The PDK used here is ASAP7 with modified .lib files: the timing, capacitance and power values were changed, while the .lef, .gds and wire RC files are unchanged. All results below are for the modified .lib, and differ from what the original PDK gives.

### src/rtl/decoder_seq_pkg.sv
// rtl/decoder_seq_pkg.sv - shared state encoding and decode/parity helpers for decoder_seq
package decoder_seq_pkg;

    typedef enum logic [1:0] {
        IDLE  = 2'd0,
        LEVEL = 2'd1,
        PULSE = 2'd2
    } state_t;

    // Helpers work at the widest supported select; callers cast down to their own width.
    localparam int MAX_SEL_W = 8;

    function automatic logic [2**MAX_SEL_W-1:0] onehot(input logic [MAX_SEL_W-1:0] code);
        logic [2**MAX_SEL_W-1:0] r;
        r       = '0;
        r[code] = 1'b1;
        return r;
    endfunction

    function automatic logic even_par(input logic [MAX_SEL_W-1:0] v);
        return ^v;
    endfunction

endpackage

### src/rtl/decoder_seq_timer.sv
// rtl/decoder_seq_timer.sv - loadable down-counter that times the pulse-mode hold
module decoder_seq_timer #(
    parameter int HOLD_W = 4
) (
    input  logic              clk,
    input  logic              rst,
    input  logic              load,
    input  logic [HOLD_W-1:0] load_val,
    input  logic              tick,
    output logic              zero
);

    logic [HOLD_W-1:0] count_q;

    always_ff @(posedge clk or posedge rst) begin
        if (rst) begin
            count_q <= '0;
        end else if (load) begin
            count_q <= load_val;
        end else if (tick && (count_q != '0)) begin
            count_q <= count_q - 1'b1;
        end
    end

    assign zero = (count_q == '0);

endmodule

### src/rtl/decoder_seq.sv
// rtl/decoder_seq.sv - registered N-to-2^N one-hot decoder with level and timed-pulse modes
// Optional select parity check: DECODER_SEQ_PARITY_EN
module decoder_seq
    import decoder_seq_pkg::*;
#(
    parameter int SEL_W       = 3,
    parameter int HOLD_W      = 4,
    parameter bit ACTIVE_HIGH = 1'b1
) (
    input  logic                clk,
    input  logic                rst,
    input  logic                in_valid,
    output logic                in_ready,
    input  logic [SEL_W-1:0]    sel,
    input  logic                en,
    input  logic                pulse_mode,
    input  logic [HOLD_W-1:0]   hold,
`ifdef DECODER_SEQ_PARITY_EN
    input  logic                sel_par,
    output logic                par_err,
`endif
    output logic [2**SEL_W-1:0] dout,
    output logic                dout_valid,
    output logic                done
);

    localparam int OUT_W = 2**SEL_W;

    state_t             state_q, state_d;
    logic [OUT_W-1:0]   line_q, line_d;
    logic               valid_q, valid_d;
    logic               done_q, done_d;
    logic               accept;
    logic               par_ok;
    logic               tmr_load, tmr_tick, tmr_zero;

    assign in_ready = (state_q != PULSE);
    assign accept   = in_valid && in_ready;

`ifdef DECODER_SEQ_PARITY_EN
    assign par_ok = (sel_par == even_par(MAX_SEL_W'(sel)));

    always_ff @(posedge clk or posedge rst) begin
        if (rst) begin
            par_err <= 1'b0;
        end else begin
            par_err <= accept && !par_ok;
        end
    end
`else
    assign par_ok = 1'b1;
`endif

    decoder_seq_timer #(
        .HOLD_W (HOLD_W)
    ) u_timer (
        .clk      (clk),
        .rst      (rst),
        .load     (tmr_load),
        .load_val (hold),
        .tick     (tmr_tick),
        .zero     (tmr_zero)
    );

    always_ff @(posedge clk or posedge rst) begin
        if (rst) begin
            state_q <= IDLE;
            line_q  <= '0;
            valid_q <= 1'b0;
            done_q  <= 1'b0;
        end else begin
            state_q <= state_d;
            line_q  <= line_d;
            valid_q <= valid_d;
            done_q  <= done_d;
        end
    end

    always_comb begin
        state_d  = state_q;
        line_d   = line_q;
        valid_d  = valid_q;
        done_d   = 1'b0;
        tmr_load = 1'b0;
        tmr_tick = 1'b0;
        case (state_q)
            PULSE: begin
                if (tmr_zero) begin
                    state_d = IDLE;
                    line_d  = '0;
                    valid_d = 1'b0;
                    done_d  = 1'b1;
                end else begin
                    tmr_tick = 1'b1;
                end
            end
            default: begin
                // A new code overwrites the whole bus in one edge, so no two-hot cycle exists.
                if (accept && par_ok) begin
                    if (!en) begin
                        state_d = IDLE;
                        line_d  = '0;
                        valid_d = 1'b0;
                    end else begin
                        state_d  = pulse_mode ? PULSE : LEVEL;
                        line_d   = OUT_W'(onehot(MAX_SEL_W'(sel)));
                        valid_d  = 1'b1;
                        tmr_load = pulse_mode;
                    end
                end
            end
        endcase
    end

    assign dout       = ACTIVE_HIGH ? line_q : ~line_q;
    assign dout_valid = valid_q;
    assign done       = done_q;

endmodule

### config.mk
export PLATFORM = asap7
export DESIGN_NAME = decoder_seq
export DESIGN_NICKNAME = d
export VERILOG_FILES = /design/src/rtl/decoder_seq_pkg.sv /design/src/rtl/decoder_seq_timer.sv /design/src/rtl/decoder_seq.sv
export SDC_FILE = /design/constraint.sdc
export NUM_CORES = 1
export LEC_CHECK = 0
export ABC_AREA = 0
export BC_NLDM_LIB_FILES = /design/modified/asap7sc7p5t_AO_RVT_FF_nldm_211120.lib /design/modified/asap7sc7p5t_INVBUF_RVT_FF_nldm_220122.lib /design/modified/asap7sc7p5t_OA_RVT_FF_nldm_211120.lib /design/modified/asap7sc7p5t_SIMPLE_RVT_FF_nldm_211120.lib /design/modified/asap7sc7p5t_SEQ_RVT_FF_nldm_220123.lib
export BUFFER_PORTS_ARGS = -buffer_cell BUFx2_ASAP7_75t_R
export CORE_UTILIZATION = 57
export CORNER = BC
export DETAILED_ROUTE_END_ITERATION = 16
export PLACE_DENSITY = 0.84
export SYNTH_ARGS = -nofsm -noshare
export SYNTH_HDL_FRONTEND = slang
export SYNTH_SLANG_ARGS = --single-unit
### constraint.sdc
# times in ps, capacitances in fF
create_clock -name clk -period 480 [get_ports clk]
set_input_delay 24 -clock clk [delete_from_list [all_inputs] [get_ports clk]]
set_output_delay 24 -clock clk [all_outputs]
set_load 3 [all_outputs]
### asap7_excerpts/config.mk
# Excerpt of asap7/config.mk
# A value set with ?= is a default, which the design's own settings replace.
export DONT_USE_CELLS          = *x1p*_ASAP7* *xp*_ASAP7*
export DONT_USE_CELLS          += SDF* ICG*
export PLACE_DENSITY ?= 0.60
export MIN_ROUTING_LAYER       ?= M2
export MIN_CLK_ROUTING_LAYER   ?= M4
export MAX_ROUTING_LAYER       ?= M7
### asap7_excerpts/tech.lef
# Excerpt of asap7/lef/asap7_tech_1x_201209.lef
LAYER M1
  TYPE ROUTING ;
  DIRECTION VERTICAL ;
  PITCH 0.036 ;
  WIDTH 0.018 ;
END M1
LAYER M2
  TYPE ROUTING ;
  DIRECTION HORIZONTAL ;
  WIDTH 0.018 ;
  PITCH 0.045 0.036 ;
END M2
LAYER M3
  TYPE ROUTING ;
  DIRECTION VERTICAL ;
  PITCH 0.036 ;
  WIDTH 0.018 ;
END M3
LAYER M4
  TYPE ROUTING ;
  DIRECTION HORIZONTAL ;
  PITCH 0.048 ;
  WIDTH 0.024 ;
END M4
LAYER M5
  TYPE ROUTING ;
  DIRECTION VERTICAL ;
  PITCH 0.048 ;
  WIDTH 0.024 ;
END M5
LAYER M6
  TYPE ROUTING ;
  DIRECTION HORIZONTAL ;
  PITCH 0.064 ;
  WIDTH 0.032 ;
END M6
LAYER M7
  TYPE ROUTING ;
  DIRECTION VERTICAL ;
  PITCH 0.064 ;
  WIDTH 0.032 ;
  TYPE ROUTING ;
  DIRECTION VERTICAL ;
END M7
# Excerpt of asap7/lef/asap7sc7p5t_28_R_1x_220121a.lef
SITE asap7sc7p5t
  CLASS CORE ;
  SIZE 0.054 BY 0.270 ;
END asap7sc7p5t
### asap7_excerpts/setRC.tcl
# Excerpt of asap7/setRC.tcl
# Resistance in kohm and capacitance in fF, per um of wire. Final timing uses extracted values instead.
set_layer_rc -layer M2 -resistance 4.62311E-02 -capacitance 1.84542E-01
set_layer_rc -layer M3 -resistance 3.63251E-02 -capacitance 1.53955E-01
set_layer_rc -layer M4 -resistance 2.03083E-02 -capacitance 1.89434E-01
set_layer_rc -layer M5 -resistance 1.93005E-02 -capacitance 1.71593E-01
set_layer_rc -layer M6 -resistance 1.18619E-02 -capacitance 1.76146E-01
set_layer_rc -layer M7 -resistance 1.25311E-02 -capacitance 1.47030E-01
set_wire_rc -signal -resistance 3.23151E-02 -capacitance 1.73323E-01
set_wire_rc -clock -resistance 5.13971E-02 -capacitance 1.44549E-01
### asap7_excerpts/modified/cells.lib
/* modified .lib: these are not the original PDK's values */
/* Excerpt of the modified library that the flow read. Cells: for some kinds of gate, the type with
   the most total area after synthesis of the first run. It also covers part of the worst setup path
   after layout of the first run. Some of that path's arcs have their delay table, with only the
   index points near the path's slews and loads. Where several tables fit an arc's edges, the
   slowest sets its delay; tables that set no delay on this path are left out. The other tables are
   samples, cut to their first index points. Units and nominal conditions, the same in each file,
   are given once. Other cells, attributes and tables are omitted. */
/* /design/modified/asap7sc7p5t_AO_RVT_FF_nldm_211120.lib (modified) */
library (asap7sc7p5t_AO_RVT_FF_nldm_211120) {
  delay_model : table_lookup;
  capacitive_load_unit (1,ff);
  leakage_power_unit : "1pW";
  time_unit : "1ps";
  voltage_unit : "1V";
  input_threshold_pct_fall : 50;
  input_threshold_pct_rise : 50;
  nom_voltage : 0.77;
  output_threshold_pct_fall : 50;
  output_threshold_pct_rise : 50;
  slew_lower_threshold_pct_fall : 10;
  slew_lower_threshold_pct_rise : 10;
  slew_upper_threshold_pct_fall : 90;
  slew_upper_threshold_pct_rise : 90;
  lu_table_template (delay_template_7x7_x1) {
    variable_1 : input_net_transition;
    variable_2 : total_output_net_capacitance;
  }
  cell (AO21x2_ASAP7_75t_R) {
    area : 0.10206;
    leakage_power () {
      value : 147.405;
    }
    pin (Y) {
      direction : output;
      function : "(A1 * A2) + (B)";
      max_capacitance : 92.16;
    }
    pin (A1) {
      direction : input;
      capacitance : 0.470923;
    }
    pin (A2) {
      direction : input;
      capacitance : 0.483024;
    }
    pin (B) {
      direction : input;
      capacitance : 0.483216;
    }
  }
  cell (AOI21x1_ASAP7_75t_R) {
    area : 0.11664;
    pin (Y) {
      direction : output;
      function : "(!A1 * !B) + (!A2 * !B)";
      max_capacitance : 23.04;
      timing () {
        related_pin : "B";
        timing_sense : negative_unate;
        timing_type : combinational;
        when : "(A1 * !A2)";
        cell_rise (delay_template_7x7_x1) {
          index_1 ("10, 20, 40");
          index_2 ("0.72, 1.44, 2.88");
          values ( \
            "13.7478, 16.6632, 22.3423", \
            "17.3953, 21.0591, 27.1803", \
            "22.272, 27.0878, 35.1064" \
          );
        }
      }
    }
    pin (A1) {
      direction : input;
      capacitance : 0.94224;
    }
    pin (A2) {
      direction : input;
      capacitance : 0.828225;
    }
    pin (B) {
      direction : input;
      capacitance : 0.943631;
    }
  }
}
/* /design/modified/asap7sc7p5t_INVBUF_RVT_FF_nldm_220122.lib (modified) */
library (asap7sc7p5t_INVBUF_RVT_FF_nldm_211120) {
  lu_table_template (delay_template_7x7_x1) {
    variable_1 : input_net_transition;
    variable_2 : total_output_net_capacitance;
  }
  power_lut_template (power_template_7x7_x1) {
    variable_1 : input_transition_time;
    variable_2 : total_output_net_capacitance;
  }
  cell (BUFx6f_ASAP7_75t_R) {
    area : 0.1458;
    leakage_power () {
      value : 532.297;
    }
    pin (Y) {
      direction : output;
      function : "A";
      max_capacitance : 184.32;
      timing () {
        related_pin : "A";
        timing_sense : positive_unate;
        timing_type : combinational;
        cell_rise (delay_template_7x7_x1) {
          index_1 ("5, 10");
          index_2 ("2.88, 5.76, 11.52");
          values ( \
            "9.72625, 11.2041, 13.7597", \
            "11.097, 12.5674, 15.1009" \
          );
        }
      }
    }
    pin (A) {
      direction : input;
      capacitance : 1.39982;
    }
  }
  cell (INVx1_ASAP7_75t_R) {
    area : 0.04374;
    leakage_power () {
      value : 48.9243;
    }
    pin (Y) {
      direction : output;
      function : "!A";
      max_capacitance : 46.08;
      timing () {
        related_pin : "A";
        timing_sense : negative_unate;
        timing_type : combinational;
        cell_fall (delay_template_7x7_x1) {
          index_1 ("40, 80");
          index_2 ("2.88, 5.76, 11.52");
          values ( \
            "25.4242, 37.0599, 55.6334", \
            "32.6686, 48.4526, 72.1276" \
          );
        }
      }
      internal_power () {
        related_pin : "A";
        rise_power (power_template_7x7_x1) {
          index_1 ("5, 10");
          index_2 ("0.72, 1.44, 2.88");
          values ( \
            "0.10928, 0.112548, 0.11523", \
            "0.105218, 0.107185, 0.109175" \
          );
        }
      }
    }
    pin (A) {
      direction : input;
      capacitance : 0.540136;
    }
  }
}
/* /design/modified/asap7sc7p5t_OA_RVT_FF_nldm_211120.lib (modified) */
library (asap7sc7p5t_OA_RVT_FF_nldm_211120) {
  lu_table_template (delay_template_7x7_x1) {
    variable_1 : input_net_transition;
    variable_2 : total_output_net_capacitance;
  }
  cell (OA211x2_ASAP7_75t_R) {
    area : 0.11664;
    pin (Y) {
      direction : output;
      function : "(A1 * B * C) + (A2 * B * C)";
      max_capacitance : 92.16;
      timing () {
        related_pin : "B";
        timing_sense : positive_unate;
        timing_type : combinational;
        when : "(A1 * A2 * C)";
        cell_fall (delay_template_7x7_x1) {
          index_1 ("5, 10, 20");
          index_2 ("1.44, 2.88, 5.76");
          values ( \
            "29.4065, 32.7173, 37.9763", \
            "31.2277, 34.5346, 39.8058", \
            "34.8245, 38.1362, 43.4094" \
          );
        }
      }
    }
    pin (A1) {
      direction : input;
      capacitance : 0.432933;
    }
    pin (A2) {
      direction : input;
      capacitance : 0.456335;
    }
    pin (B) {
      direction : input;
      capacitance : 0.349614;
    }
    pin (C) {
      direction : input;
      capacitance : 0.357809;
    }
  }
  cell (OAI21x1_ASAP7_75t_R) {
    area : 0.11664;
    leakage_power () {
      value : 143.772;
    }
    pin (Y) {
      direction : output;
      function : "(!A1 * !A2) + (!B)";
      max_capacitance : 46.08;
    }
    pin (A1) {
      direction : input;
      capacitance : 0.991368;
    }
    pin (A2) {
      direction : input;
      capacitance : 0.863136;
    }
    pin (B) {
      direction : input;
      capacitance : 1.10311;
    }
  }
}
/* /design/modified/asap7sc7p5t_SIMPLE_RVT_FF_nldm_211120.lib (modified) */
library (asap7sc7p5t_SIMPLE_RVT_FF_nldm_250407) {
  lu_table_template (delay_template_7x7) {
    variable_1 : input_net_transition;
    variable_2 : total_output_net_capacitance;
  }
  power_lut_template (power_template_7x7) {
    variable_1 : input_transition_time;
    variable_2 : total_output_net_capacitance;
  }
  cell (AND5x1_ASAP7_75t_R) {
    area : 0.11664;
    cell_leakage_power : 96.1549;
    leakage_power () {
      value : 96.1549;
    }
    pin (Y) {
      direction : output;
      function : "(A * B * C * D * E)";
      max_capacitance : 368.64;
      timing () {
        related_pin : "A";
        timing_sense : positive_unate;
        timing_type : combinational;
        cell_rise (delay_template_7x7) {
          index_1 ("5, 10, 20");
          index_2 ("5.76, 11.52");
          values ( \
            "34.8203, 49.16", \
            "35.8568, 50.1863", \
            "38.1253, 52.4688" \
          );
        }
      }
      internal_power () {
        related_pin : "E";
        rise_power (power_template_7x7) {
          index_1 ("5, 10, 20");
          index_2 ("5.76, 11.52");
          values ( \
            "0.332354, 0.333899", \
            "0.327055, 0.327619", \
            "0.320952, 0.323108" \
          );
        }
      }
    }
    pin (A) {
      direction : input;
      capacitance : 0.429994;
    }
    pin (B) {
      direction : input;
      capacitance : 0.39599;
    }
    pin (C) {
      direction : input;
      capacitance : 0.394916;
    }
    pin (D) {
      direction : input;
      capacitance : 0.394671;
    }
    pin (E) {
      direction : input;
      capacitance : 0.425908;
    }
  }
  cell (NAND2x1_ASAP7_75t_R) {
    area : 0.08748;
    cell_leakage_power : 89.818;
    leakage_power () {
      value : 89.818;
    }
    pin (Y) {
      direction : output;
      function : "(!A) + (!B)";
      max_capacitance : 46.08;
      timing () {
        related_pin : "A";
        timing_sense : negative_unate;
        timing_type : combinational;
        cell_rise (delay_template_7x7) {
          index_1 ("5, 10");
          index_2 ("0.72, 1.44, 2.88");
          values ( \
            "11.3222, 14.2455, 19.928", \
            "13.7152, 16.656, 22.3771" \
          );
        }
      }
    }
    pin (A) {
      direction : input;
      capacitance : 0.873974;
    }
    pin (B) {
      direction : input;
      capacitance : 0.875246;
    }
  }
  cell (NOR2x1_ASAP7_75t_R) {
    area : 0.08748;
    cell_leakage_power : 72.0205;
    leakage_power () {
      value : 72.0205;
    }
    pin (Y) {
      direction : output;
      function : "(!A * !B)";
      max_capacitance : 46.08;
      timing () {
        related_pin : "A";
        timing_sense : negative_unate;
        timing_type : combinational;
        cell_rise (delay_template_7x7) {
          index_1 ("5, 10");
          index_2 ("0.72, 1.44");
          values ( \
            "7.55087, 9.65316", \
            "8.90717, 11.0766" \
          );
        }
      }
    }
    pin (A) {
      direction : input;
      capacitance : 0.893341;
    }
    pin (B) {
      direction : input;
      capacitance : 0.905436;
    }
  }
  cell (OR3x4_ASAP7_75t_R) {
    area : 0.13122;
    cell_leakage_power : 317.244;
    leakage_power () {
      value : 317.244;
    }
    pin (Y) {
      direction : output;
      function : "(A) + (B) + (C)";
      max_capacitance : 184.32;
    }
    pin (A) {
      direction : input;
      capacitance : 0.569369;
    }
    pin (B) {
      direction : input;
      capacitance : 0.53358;
    }
    pin (C) {
      direction : input;
      capacitance : 0.558778;
    }
  }
  cell (OR4x2_ASAP7_75t_R) {
    area : 0.11664;
    pin (Y) {
      direction : output;
      function : "(A) + (B) + (C) + (D)";
      max_capacitance : 92.16;
      timing () {
        related_pin : "B";
        timing_sense : positive_unate;
        timing_type : combinational;
        cell_fall (delay_template_7x7) {
          index_1 ("20, 40");
          index_2 ("1.44, 2.88, 5.76");
          values ( \
            "36.8966, 40.5591, 46.4334", \
            "41.8624, 45.5388, 51.398" \
          );
        }
      }
    }
    pin (A) {
      direction : input;
      capacitance : 0.571549;
    }
    pin (B) {
      direction : input;
      capacitance : 0.534154;
    }
    pin (C) {
      direction : input;
      capacitance : 0.532164;
    }
    pin (D) {
      direction : input;
      capacitance : 0.547852;
    }
  }
  cell (TIEHIx1_ASAP7_75t_R) {
    area : 0.04374;
    cell_leakage_power : 1.03782;
    leakage_power () {
      value : 1.03782;
    }
    pin (H) {
      direction : output;
      function : "1";
    }
  }
}
/* /design/modified/asap7sc7p5t_SEQ_RVT_FF_nldm_220123.lib (modified) */
library (asap7sc7p5t_SEQ_RVT_FF_nldm_220123) {
  lu_table_template (delay_template_7x7) {
    variable_1 : input_net_transition;
    variable_2 : total_output_net_capacitance;
  }
  power_lut_template (passive_power_template_7x1) {
    variable_1 : input_transition_time;
  }
  cell (DFFASRHQNx1_ASAP7_75t_R) {
    area : 0.37908;
    leakage_power () {
      value : 362.275;
    }
    pin (QN) {
      direction : output;
      function : "IQN";
      max_capacitance : 46.08;
      timing () {
        related_pin : "CLK";
        timing_sense : non_unate;
        timing_type : rising_edge;
        cell_rise (delay_template_7x7) {
          index_1 ("10, 20");
          index_2 ("5.76, 11.52");
          values ( \
            "50.0332, 64.3882", \
            "52.3915, 66.7411" \
          );
        }
      }
    }
    pin (CLK) {
      direction : input;
      capacitance : 0.407553;
      internal_power () {
        when : "(!D * !RESETN * !SETN * !QN)";
        rise_power (passive_power_template_7x1) {
          index_1 ("5, 10, 20");
          values ( \
            "0.39471, 0.388999, 0.383467" \
          );
        }
      }
    }
    pin (D) {
      direction : input;
      capacitance : 0.504977;
    }
    pin (RESETN) {
      direction : input;
      capacitance : 0.650356;
    }
    pin (SETN) {
      direction : input;
      capacitance : 0.943213;
    }
    ff (IQN,IQNN) {
      clear : "!SETN";
      clocked_on : "CLK";
      next_state : "!D";
      preset : "!RESETN";
    }
  }
}
Results with the modified .lib:
---- Cells and area after synthesis of the first run, for the excerpt's cell types ----
instances and area
  cell              number  area of all instances (sq um)
  DFFASRHQNx1       16      6.065
  AND5x1            9       1.050
  INVx1             19      0.831
  AO21x2            7       0.714
  BUFx6f            2       0.292
  NAND2x1           3       0.262
  AOI21x1           2       0.233
  OAI21x1           2       0.233
  OR3x4             1       0.131
  OA211x2           1       0.117
  OR4x2             1       0.117
  NOR2x1            1       0.087
  TIEHIx1           1       0.044
  other types (16)  23      2.522
  all cells         88      12.699

---- Slew, load and delay along the final worst setup path of the first run ----
Extracted parasitics: loads include the wires, and delays are computed at the effective capacitance, not at the whole load.
launch
  path kind ............................... flip-flop to flip-flop
  clock arrival at the launching flip-flop .. 26.3 ps
arcs
  cell         timing arc  transitions   input wire delay (ps)  input slew (ps)  load capacitance (fF)  arc delay (ps)
  DFFASRHQNx1  CLK -> QN   rise -> rise  0.0                    14.7             6.50                   52.6
  INVx1        A -> Y      rise -> fall  0.4                    42.8             3.77                   29.4
  OR4x2        B -> Y      fall -> fall  0.5                    39.2             1.58                   42.0
  OA211x2      B -> Y      fall -> fall  0.2                    14.1             1.17                   32.0
  AOI21x1      B -> Y      fall -> rise  0.2                    11.9             0.75                   14.6
end of the path
  arrival time ............................ 198.1 ps
  data required time ...................... 494.2 ps
  path slack .............................. 296.1 ps

Results with the modified .lib:
==> results of run 1 <==
[cell families (layout without fill, tap and decap cells)]
logic type             after synthesis  count (layout)  share of synthesized area [%]
AND/OR/NAND/NOR                     24              24                           20.1
flip-flops                          16              16                           47.8
AO/OA/AOI/OAI                       23              23                           21.0
other                                1              16                          0.344
buffers and inverters               24              45                           10.8
[tightest hold or removal path, cell delays in order]
cell and delay (ps):
BUFx2 10, OAI21x1 6, AND2x2 13
[area by class of cell]
class	count	area [um^2]	share of cell area, %
flip-flops and latches	16	6.07	38.6
multi-input cells	47	5.22	33.2
repair buffers	22	1.60	10.2
well taps	34	0.991	6.31
inverters	20	0.919	5.84
tie cells	16	0.700	4.45
clock buffers	3	0.219	1.39
[cells in the mapped netlist, types with 2 or more instances]
| master | count |
|---|---|
| INVx1 | 19 |
| DFFASRHQNx1 | 16 |
| AND5x1 | 9 |
| AO21x2 | 7 |
| AO21x1 | 5 |
| NAND2x1 | 3 |
| AND2x2 | 2 |
| AND3x1 | 2 |
| AOI211x1 | 2 |
| AOI21x1 | 2 |
| BUFx6f | 2 |
| OAI21x1 | 2 |
[flip-flops by register name, summed over array words and instances (netlist names)]
name             count
done                 1
dout                 8
dout_valid           1
state_q              2
u_timer.count_q      4
[report_power, final]
part | internal [mW] | switching [mW]
clock network | 0.00969 | 0.0127
registers | 0.0617 | 0.0102
logic | 0.0258 | 0.0247
total | 0.0972 | 0.0476
[how the worst max path moves through the flow]
stage,slack [ps],depth (start not counted),endpoint,from
5_1_grt,290,4,dout_valid$_DFFE_PP0P_,state_q[1]$_DFFE_PP0P_
4_1_cts,299,4,dout_valid$_DFFE_PP0P_,state_q[1]$_DFFE_PP0P_
2_1_floorplan,301,6,dout_valid$_DFFE_PP0P_,u_timer.count_q[0]$_DFFE_PP0P_
6_report,296,4,u_timer.count_q[1]$_DFFE_PP0P_,state_q[0]$_DFFE_PP0P_
3_5_place_dp,300,4,u_timer.count_q[1]$_DFFE_PP0P_,state_q[0]$_DFFE_PP0P_
3_3_place_gp,305,4,dout_valid$_DFFE_PP0P_,state_q[1]$_DFFE_PP0P_
[through the flow]
| step | hold slack [ps] | cell area (um^2) | worst slack (ps) | utilization, % |
|---|---|---|---|---|
| finish | 15.3 | 15.7 | 296 | 73.7 |
| global route | 14.8 | 15.7 | 290 | 73.7 |
| CTS | 15.0 | 15.7 | 299 | 73.7 |
| detailed placement | 44.0 | 15.5 | 300 | 72.7 |
| global placement | 42.3 | 15.5 | 305 | 72.7 |
| floorplan | 30.1 | 13.4 | 301 | - |
[per-layer routing]
metal,global-route usage [%],share of wire (%)
M7,0,0
M6,0,0
M5,3.08,6.4
M4,2.82,11
M3,11.8,46
M2,13.9,36
[placed cells by master (no fill, tap or decap), types with 2 or more instances in the layout]
| cell type | n |
|---|---|
| AO21x2 | 7 |
| AND2x2 | 2 |
| AOI21x1 | 2 |
| AND3x1 | 2 |
| NAND2x1 | 3 |
| AOI211x1 | 2 |
| BUFx2 | 25 |
| OAI21x1 | 2 |
| AND5x1 | 9 |
| DFFASRHQNx1 | 16 |
| INVx1 | 19 |
| AO21x1 | 5 |
| TIEHIx1 | 16 |
==> run_results.csv, run 1 <==
group,metric,value,unit
yosys,yosysWarnings,1,
route,routedWlPerCell,1.39,um
floorplanning,rows,17,
worst_setup_path,critPathBufInv,1,
grt,grt-ovfl-total,0,
route,m2_length,78,um
yosys,avgSynthCellArea,0.144,um^2
route,wirelength,219,um
yosys,synth_top_area_share,47.8,%
placement,place_congestion,0.514,
worst_setup_path,rrSetupSlack,296,ps
clock_network,cts_htree_levels,1,
clock_network,cts_resized,0,
finish,antenna_cells,0,
power_and_ir_drop,power_density,9210,mW/mm^2
placement,place.port_buffers,22,
worst_setup_path,cp_max_fo,8,
worst_setup_path,r2r_start,"state_q[0]$_DFFE_PP0P_",
finish,final_layout_size_suffix_gt1_share,35.5,%
sta,final.min_clock_period,184,ps
clock_network,clk_latency,26,ps
clock_network,cts-root-buf,"BUFx2",
route,drt-vias-per-instance,6.03,
clock_network,cts-buffers-inserted,3,
worst_setup_path,critPathCaptureType,"flip-flop",
worst_setup_path,startpoint_type,"flip-flop",
grt,grt_pass1_vias,872,
route,wl_m3,101,um
grt,grt_pass1_wl,361,um
outcome,run_status,"completed",
worst_setup_path,regToRegEndpoint,"u_timer.count_q[1]$_DFFE_PP0P_",
finish,finalNonFillerCells,158,
floorplanning,io_pins,23,
route,via_count,953,
yosys,synth_ff_type,"DFFASRHQNx1",
route,drc,0,
yosys,synth.distinct_cells,29,
finish,num-fill-cells,115,
route,detail-route-antenna-nets,0,
worst_hold_path,worstHoldPathType,"in2reg",
sta,clock_skew,1.73,ps
sta,setup_tns,0,ps
worst_setup_path,reg2reg_depth,4,
floorplanning,fp.dieH,6.72,um
yosys,synthArstFlopShare,100,%
route,drt_iter0_markers,15,
yosys,yosysTopAreaCell,"DFFASRHQNx1",
power_and_ir_drop,max-vdd-ir-drop,2.76,mV
clock_network,postCtsSetupBuffers,0,
worst_setup_path,required,494,ps
worst_setup_path,crit_chain,"INVx1 > OR4x2 > OA211x2 > AOI21x1",
worst_hold_path,holdPathEnd,"state_q[0]$_DFFE_PP0P_",
floorplanning,start_util,59.6,%
sta,finalHoldViolations,0,
floorplanning,design.die.area,45.2,um^2
yosys,yosysSeqAreaShare,47.8,%
route,first_pass_iters,2,
clock_network,cts_hold_repair.buffers,0,
power_and_ir_drop,power,0.145,mW
grt,grt_max_degree,17,
worst_setup_path,crit_arrival,198,ps
clock_network,clock_path_buffers,2,
sta,drv_slew,0,
yosys,synth_area_leaders,"DFFASRHQNx1 (48%), AND5x1 (8.3%), INVx1 (6.5%)",
sta,slew_headroom,66.5,%
sta,rsz0062_at_grt,"no",
placement,dpl.hpwl,175,um
worst_hold_path,hold_path_depth,3,
floorplanning,core_region_area,21.3,um^2
worst_setup_path,critical_path_class,"reg2reg",
sta,setup_viol,0,
worst_setup_path,cp_slowest_stage_delay,53,ps
floorplanning,die_x,6.72,um
finish,area_growth,23.8,%
worst_hold_path,worstHoldStart,"pulse_mode",
sta,worst_pin_slew,107,ps
sta,fin_crit_sh,38.3,%
yosys,synth_seq_cells,16,
sta,fmax,5.44,GHz
yosys,syn_inst,88,
power_and_ir_drop,leakagePower,11.6,nW
worst_setup_path,crit_slowest_cell,"DFFASRHQNx1",
route,wl_m4,25,um
placement,placed_cells,155,
clock_network,cts_sinks,16,
clock_network,cts_tree,"built",
clock_network,clkTransAtPathRegs,15,ps
worst_setup_path,cp_top_family,"flip-flops",
yosys,syn_area,12.7,um^2
finish,final_nets,138,
grt,grtUsageTotal,6.38,%
job,cap_violations,0,
Power figures use the tool's default switching activity.
==> run 2, diff against run 1 <==
CORE_UTILIZATION = 53   (was 57)
PLACE_DENSITY = 0.79   (was 0.84)
clock period = 190 ps   (was 480 ps; I/O delays follow)
Results with the modified .lib:
==> run 2 against run 1 <==
Sequential share of layout area is 1.6 points lower. First-iteration DRC count is 40% higher. Non-clock buffer count rose by 7. Register-to-register slack worse by 270 ps. Wire length up 5.9%. Critical path type unchanged.
==> run_results.csv, run 2 (synthesis gave the netlist of run 1 again) <==
group,metric,value,unit
worst_setup_path,critPathCaptureType,"flip-flop",
sta,setup_viol,0,
placement,place.port_buffers,22,
worst_setup_path,reg2reg_depth,4,
power_and_ir_drop,seqPwrFrac,43.3,%
outcome,run_status,"completed",
floorplanning,start_util,56.9,%
sta,finalHoldViolations,0,
finish,area_growth,29.2,%
clock_network,cts_resized,0,
worst_setup_path,required,212,ps
sta,timing.hold.ws,1.74,ps
power_and_ir_drop,intPower,0.275,mW
route,drt-vias-per-instance,5.78,
power_and_ir_drop,pwr-share-comb,37.4,%
worst_hold_path,worstHoldStart,"hold[0]",
power_and_ir_drop,switching_power,0.126,mW
placement,dpl.hpwl,180,um
route,drt_iter0_markers,21,
grt,grtUsageTotal,6.35,%
clock_network,clkTransAtPathRegs,16,ps
job,cap_violations,0,
route,detail-route-antenna-nets,0,
clock_network,clk_latency,27,ps
floorplanning,core_region_area,22.3,um^2
worst_hold_path,worstHoldPathType,"in2reg",
power_and_ir_drop,swShare,31.4,%
clock_network,cts_htree_levels,1,
worst_setup_path,regToRegEndpoint,"dout_valid$_DFFE_PP0P_",
floorplanning,rows,17,
sta,rsz0062_at_grt,"no",
finish,layout_commonest_cell,"BUFx2",
placement,place_congestion,0.522,
power_and_ir_drop,power_density,24400,mW/mm^2
sta,setup_tns,0,ps
finish,largest_register_ffs,8,
finish,antenna_cells,0,
sta,clock_skew,1.56,ps
sta,final.min_clock_period,169,ps
clock_network,cts_sinks,16,
route,drc,0,
worst_setup_path,rrSetupSlack,21,ps
grt,grt-ovfl-total,0,
worst_setup_path,critical_path_class,"reg2reg",
route,via_count,960,
clock_network,cts-buffers-inserted,3,
worst_setup_path,cp_max_fo,9,
floorplanning,design.die.area,47.5,um^2
grt,grt_max_degree,17,
floorplanning,die_x,6.89,um
power_and_ir_drop,max-vdd-ir-drop,7.19,mV
grt,grt_pass1_vias,864,
placement,placed_cells,159,
floorplanning,fp.dieH,6.89,um
finish,finalNonFillerCells,166,
worst_setup_path,crit_arrival,191,ps
floorplanning,io_pins,23,
sta,slew_headroom,65.0,%
worst_setup_path,startpoint_type,"flip-flop",
route,wirelength,232,um
sta,worst_pin_slew,112,ps
grt,grt_pass1_wl,392,um
finish,final_cell_mix,"BUFx2 (28), INVx1 (19), DFFASRHQNx1 (16), TIEHIx1 (16), AND5x1 (9)",
power_and_ir_drop,power_frac_clock,19.2,%
sta,fmax,5.93,GHz
finish,final_nets,145,
power_and_ir_drop,leakagePower,12.8,nW
clock_network,cts_tree,"built",
clock_network,cts-root-buf,"BUFx2",
clock_network,clock_path_buffers,2,
worst_setup_path,r2r_start,"u_timer.count_q[1]$_DFFE_PP0P_",
sta,fin_crit_sh,88.8,%
finish,final_layout_size_suffix_gt1_share,39.4,%
route,routedWlPerCell,1.40,um
sta,drv_slew,0,
worst_hold_path,holdPathEnd,"u_timer.count_q[0]$_DFFE_PP0P_",
route,first_pass_iters,2,
worst_hold_path,hold_path_depth,2,
-- run 2: area by class of cell --
type / count / area, um^2
sequential: 16 / 6.07
tie: 16 / 0.700
inverter: 20 / 0.919
multi-input combinational: 47 / 5.22
fill: 123 / 5.90
timing repair buffer: 29 / 2.17
tap: 34 / 0.991
clock buffer: 4 / 0.335
-- run 2: how the worst max path moves through the flow --
| stage | start | to | slack (ps) | depth (start not counted) |
|---|---|---|---|---|
| CTS | u_timer.count_q[1]$_DFFE_PP0P_ | dout_valid$_DFFE_PP0P_ | 22 | 4 |
| floorplan | u_timer.count_q[0]$_DFFE_PP0P_ | dout_valid$_DFFE_PP0P_ | 11 | 6 |
| global placement | u_timer.count_q[1]$_DFFE_PP0P_ | dout_valid$_DFFE_PP0P_ | 29 | 4 |
| detailed placement | u_timer.count_q[1]$_DFFE_PP0P_ | dout_valid$_DFFE_PP0P_ | 24 | 4 |
| global route | u_timer.count_q[1]$_DFFE_PP0P_ | dout_valid$_DFFE_PP0P_ | 16 | 4 |
| finish | u_timer.count_q[1]$_DFFE_PP0P_ | dout_valid$_DFFE_PP0P_ | 21 | 4 |
-- run 2: stage by stage --
stage          power (mW)  area (um^2)  worst slack (ps)  util, %
6_report            0.401         16.4              21.2     73.5
5_1_grt             0.415         16.4              16.0     73.5
4_1_cts             0.402         16.3              22.3     73.2
3_5_place_dp        0.325         15.8              24.4     71.0
3_3_place_gp        0.322         15.8              29.1     71.0
2_1_floorplan       0.291         13.4              10.9        -
-- run 2: worst max-delay path, stage by stage, from the launching register on --
cell and delay [ps]:
DFFASRHQNx1 42, AND4x2 29, AND3x2 21, AOI21x1 23, AO32x1 48
-- run 2: power by group through the flow --
stage,clock network (mW),registers [mW],logic [mW]
floorplan,0,0.180,0.111
finish,0.0771,0.174,0.150
global route,0.0820,0.175,0.158
global placement,0,0.176,0.146
detailed placement,0,0.177,0.148
CTS,0.0789,0.174,0.150
-- run 2: layer usage --
metal,GRT usage [%],wire (um),vias to the layer above
M5,3.15,12,0
M1,-,-,377
M6,0,0,0
M7,0,0,-
M3,10.8,104,69
M2,15.0,89,494
M4,2.66,26,20
-- run 2: what timing repair did --
item	4_1_cts	5_1_grt
hold buffers	2	1
hold endpoints to repair	2	1
setup buffers	0	0
==> run 3, diff against run 2 <==
CTS_BUF_LIST = BUFx16f_ASAP7_75t_R   (was default)
clock period = 181 ps   (was 190 ps; I/O delays follow)
Results with the modified .lib:
==> run 3 against run 2 <==
Global-route usage grew 0.54 points. Setup slack lost 5.5 ps. Die area is the same. Clock skew shrank 0.63 ps. Clock power grew to 2.9 times the previous value. Sequential power grew 9%. Final area grew 2.0%. Largest cell class unchanged. Largest power group is now clock.
==> run_results.csv, run 3 (synthesis gave the netlist of run 1 again) <==
group,metric,value,unit
outcome,run_status,"completed",
clock_network,cts_hold_repair.buffers,0,
finish,final_cell_mix,"BUFx2 (22), INVx1 (19), DFFASRHQNx1 (16), TIEHIx1 (16), AND5x1 (9)",
finish,num-fill-cells,121,
worst_setup_path,required,192,ps
placement,place_congestion,0.511,
power_and_ir_drop,power_density,33300,mW/mm^2
job,cap_violations,0,
route,drt-vias-per-instance,6.26,
worst_setup_path,critical_path_class,"reg2reg",
clock_network,clk_latency,24,ps
floorplanning,die_x,6.89,um
grt,grt-ovfl-total,0,
worst_setup_path,reg2reg_depth,5,
clock_network,cts_resized,0,
sta,fmax,6.05,GHz
power_and_ir_drop,max-vdd-ir-drop,14.3,mV
power_and_ir_drop,leakagePower,13.8,nW
clock_network,cts_htree_levels,1,
worst_hold_path,hold_path_depth,3,
sta,drv_slew,0,
placement,place.port_buffers,22,
sta,clock_skew,0.933,ps
floorplanning,design.die.area,47.5,um^2
grt,grt_max_degree,17,
sta,finalHoldViolations,0,
finish,antenna_cells,0,
clock_network,cts_sinks,16,
worst_setup_path,cp_max_fo,12,
worst_setup_path,startpoint_type,"flip-flop",
clock_network,cts-buffers-inserted,3,
floorplanning,start_util,56.9,%
route,wirelength,254,um
sta,fin_crit_sh,91.3,%
finish,final_layout_size_suffix_gt1_share,37.0,%
clock_network,cts_tree,"built",
worst_hold_path,worstHoldPathType,"in2reg",
grt,grtUsageTotal,6.89,%
finish,largest_register_ffs,8,
grt,grt_pass1_vias,908,
worst_setup_path,critPathCaptureType,"flip-flop",
finish,layout_commonest_cell,"BUFx2",
sta,setup_viol,0,
floorplanning,io_pins,23,
route,detail-route-antenna-nets,0,
route,routedWlPerCell,1.58,um
placement,placed_area,15.8,um^2
clock_network,clock_path_buffers,2,
route,drt_iter0_markers,29,
clock_network,cts-root-buf,"BUFx16f",
route,first_pass_iters,2,
worst_setup_path,crit_arrival,177,ps
placement,dpl.hpwl,185,um
floorplanning,fp.dieH,6.89,um
sta,setup_tns,0,ps
floorplanning,rows,17,
route,via_count,1008,
finish,stdcell_area,16.7,um^2
sta,worst_pin_slew,108,ps
route,drc,0,
worst_setup_path,rrSetupSlack,16,ps
worst_setup_path,regToRegEndpoint,"dout[7]$_DFFE_PP0P_",
clock_network,clkTransAtPathRegs,6,ps
worst_setup_path,endpoint,"dout[7]$_DFFE_PP0P_",
clock_network,postCtsSetupBuffers,0,
sta,slew_headroom,66.1,%
grt,grt_pass1_wl,416,um
finish,area_growth,31.7,%
worst_setup_path,r2r_start,"state_q[1]$_DFFE_PP0P_",
sta,rsz0062_at_grt,"no",
sta,final.min_clock_period,165,ps
floorplanning,core_region_area,22.3,um^2
finish,final_nets,141,
worst_setup_path,worstSetupStartpoint,"state_q[1]$_DFFE_PP0P_",
-- run 3: per-stage QoR --
step / worst slack, ps / utilization [%] / total power [mW] / hold slack [ps] / std cells
5_1_grt: 10.3 / 75.0 / 0.570 / 4.15 / 161
4_1_cts: 19.5 / 75.0 / 0.554 / 3.87 / 161
2_1_floorplan: 1.91 / - / 0.306 / 15.2 / 103
3_5_place_dp: 20.9 / 70.7 / 0.332 / 29.0 / 158
3_3_place_gp: 23.2 / 70.7 / 0.330 / 26.5 / 158
6_report: 15.7 / 75.0 / 0.557 / 4.49 / 161
-- run 3: power by group --
part           internal (mW)  leakage [nW]  switching, mW
Combinational         0.0733          8.55         0.0709
Sequential             0.165          3.28         0.0247
Clock                  0.172          2.00         0.0503
-- run 3: worst min-delay path by stage --
| stage | start | endpoint | slack [ps] |
|---|---|---|---|
| after floorplan | hold[1] | u_timer.count_q[1]$_DFFE_PP0P_ | 15 |
| after global placement | hold[1] | u_timer.count_q[1]$_DFFE_PP0P_ | 27 |
| after detailed placement | hold[1] | u_timer.count_q[1]$_DFFE_PP0P_ | 29 |
| after CTS | hold[1] | u_timer.count_q[1]$_DFFE_PP0P_ | 4 |
| after global routing | hold[1] | u_timer.count_q[1]$_DFFE_PP0P_ | 4 |
| final | hold[1] | u_timer.count_q[1]$_DFFE_PP0P_ | 4 |
-- run 3: area by class of cell --
class | instances | area, um^2 | share of cell area, %
Multi-Input combinational cell | 47 | 5.22 | 31.2
Sequential cell | 16 | 6.07 | 36.3
Clock buffer | 3 | 0.962 | 5.75
Inverter | 20 | 0.919 | 5.49
Tie cell | 16 | 0.700 | 4.18
Tap cell | 34 | 0.991 | 5.93
Timing Repair Buffer | 25 | 1.87 | 11.2
-- run 3: critical path, stage by stage (launching register included) --
cell         delay, ps
DFFASRHQNx1         45
INVx4               18
NAND2x2             21
AOI21x1             24
BUFx3               18
AO21x2              23
-- run 3: metal layers --
| layer | part of all wire [%] | vias up | global-route usage, % | routed length [um] |
|---|---|---|---|---|
| M1 | - | 368 | - | - |
| M2 | 36 | 538 | 15.5 | 91 |
| M3 | 48 | 86 | 12.5 | 121 |
| M4 | 13 | 16 | 2.92 | 32 |
| M5 | 3.5 | 0 | 3.15 | 9 |
| M6 | 0 | 0 | 0 | 0 |
| M7 | 0 | - | 0 | 0 |
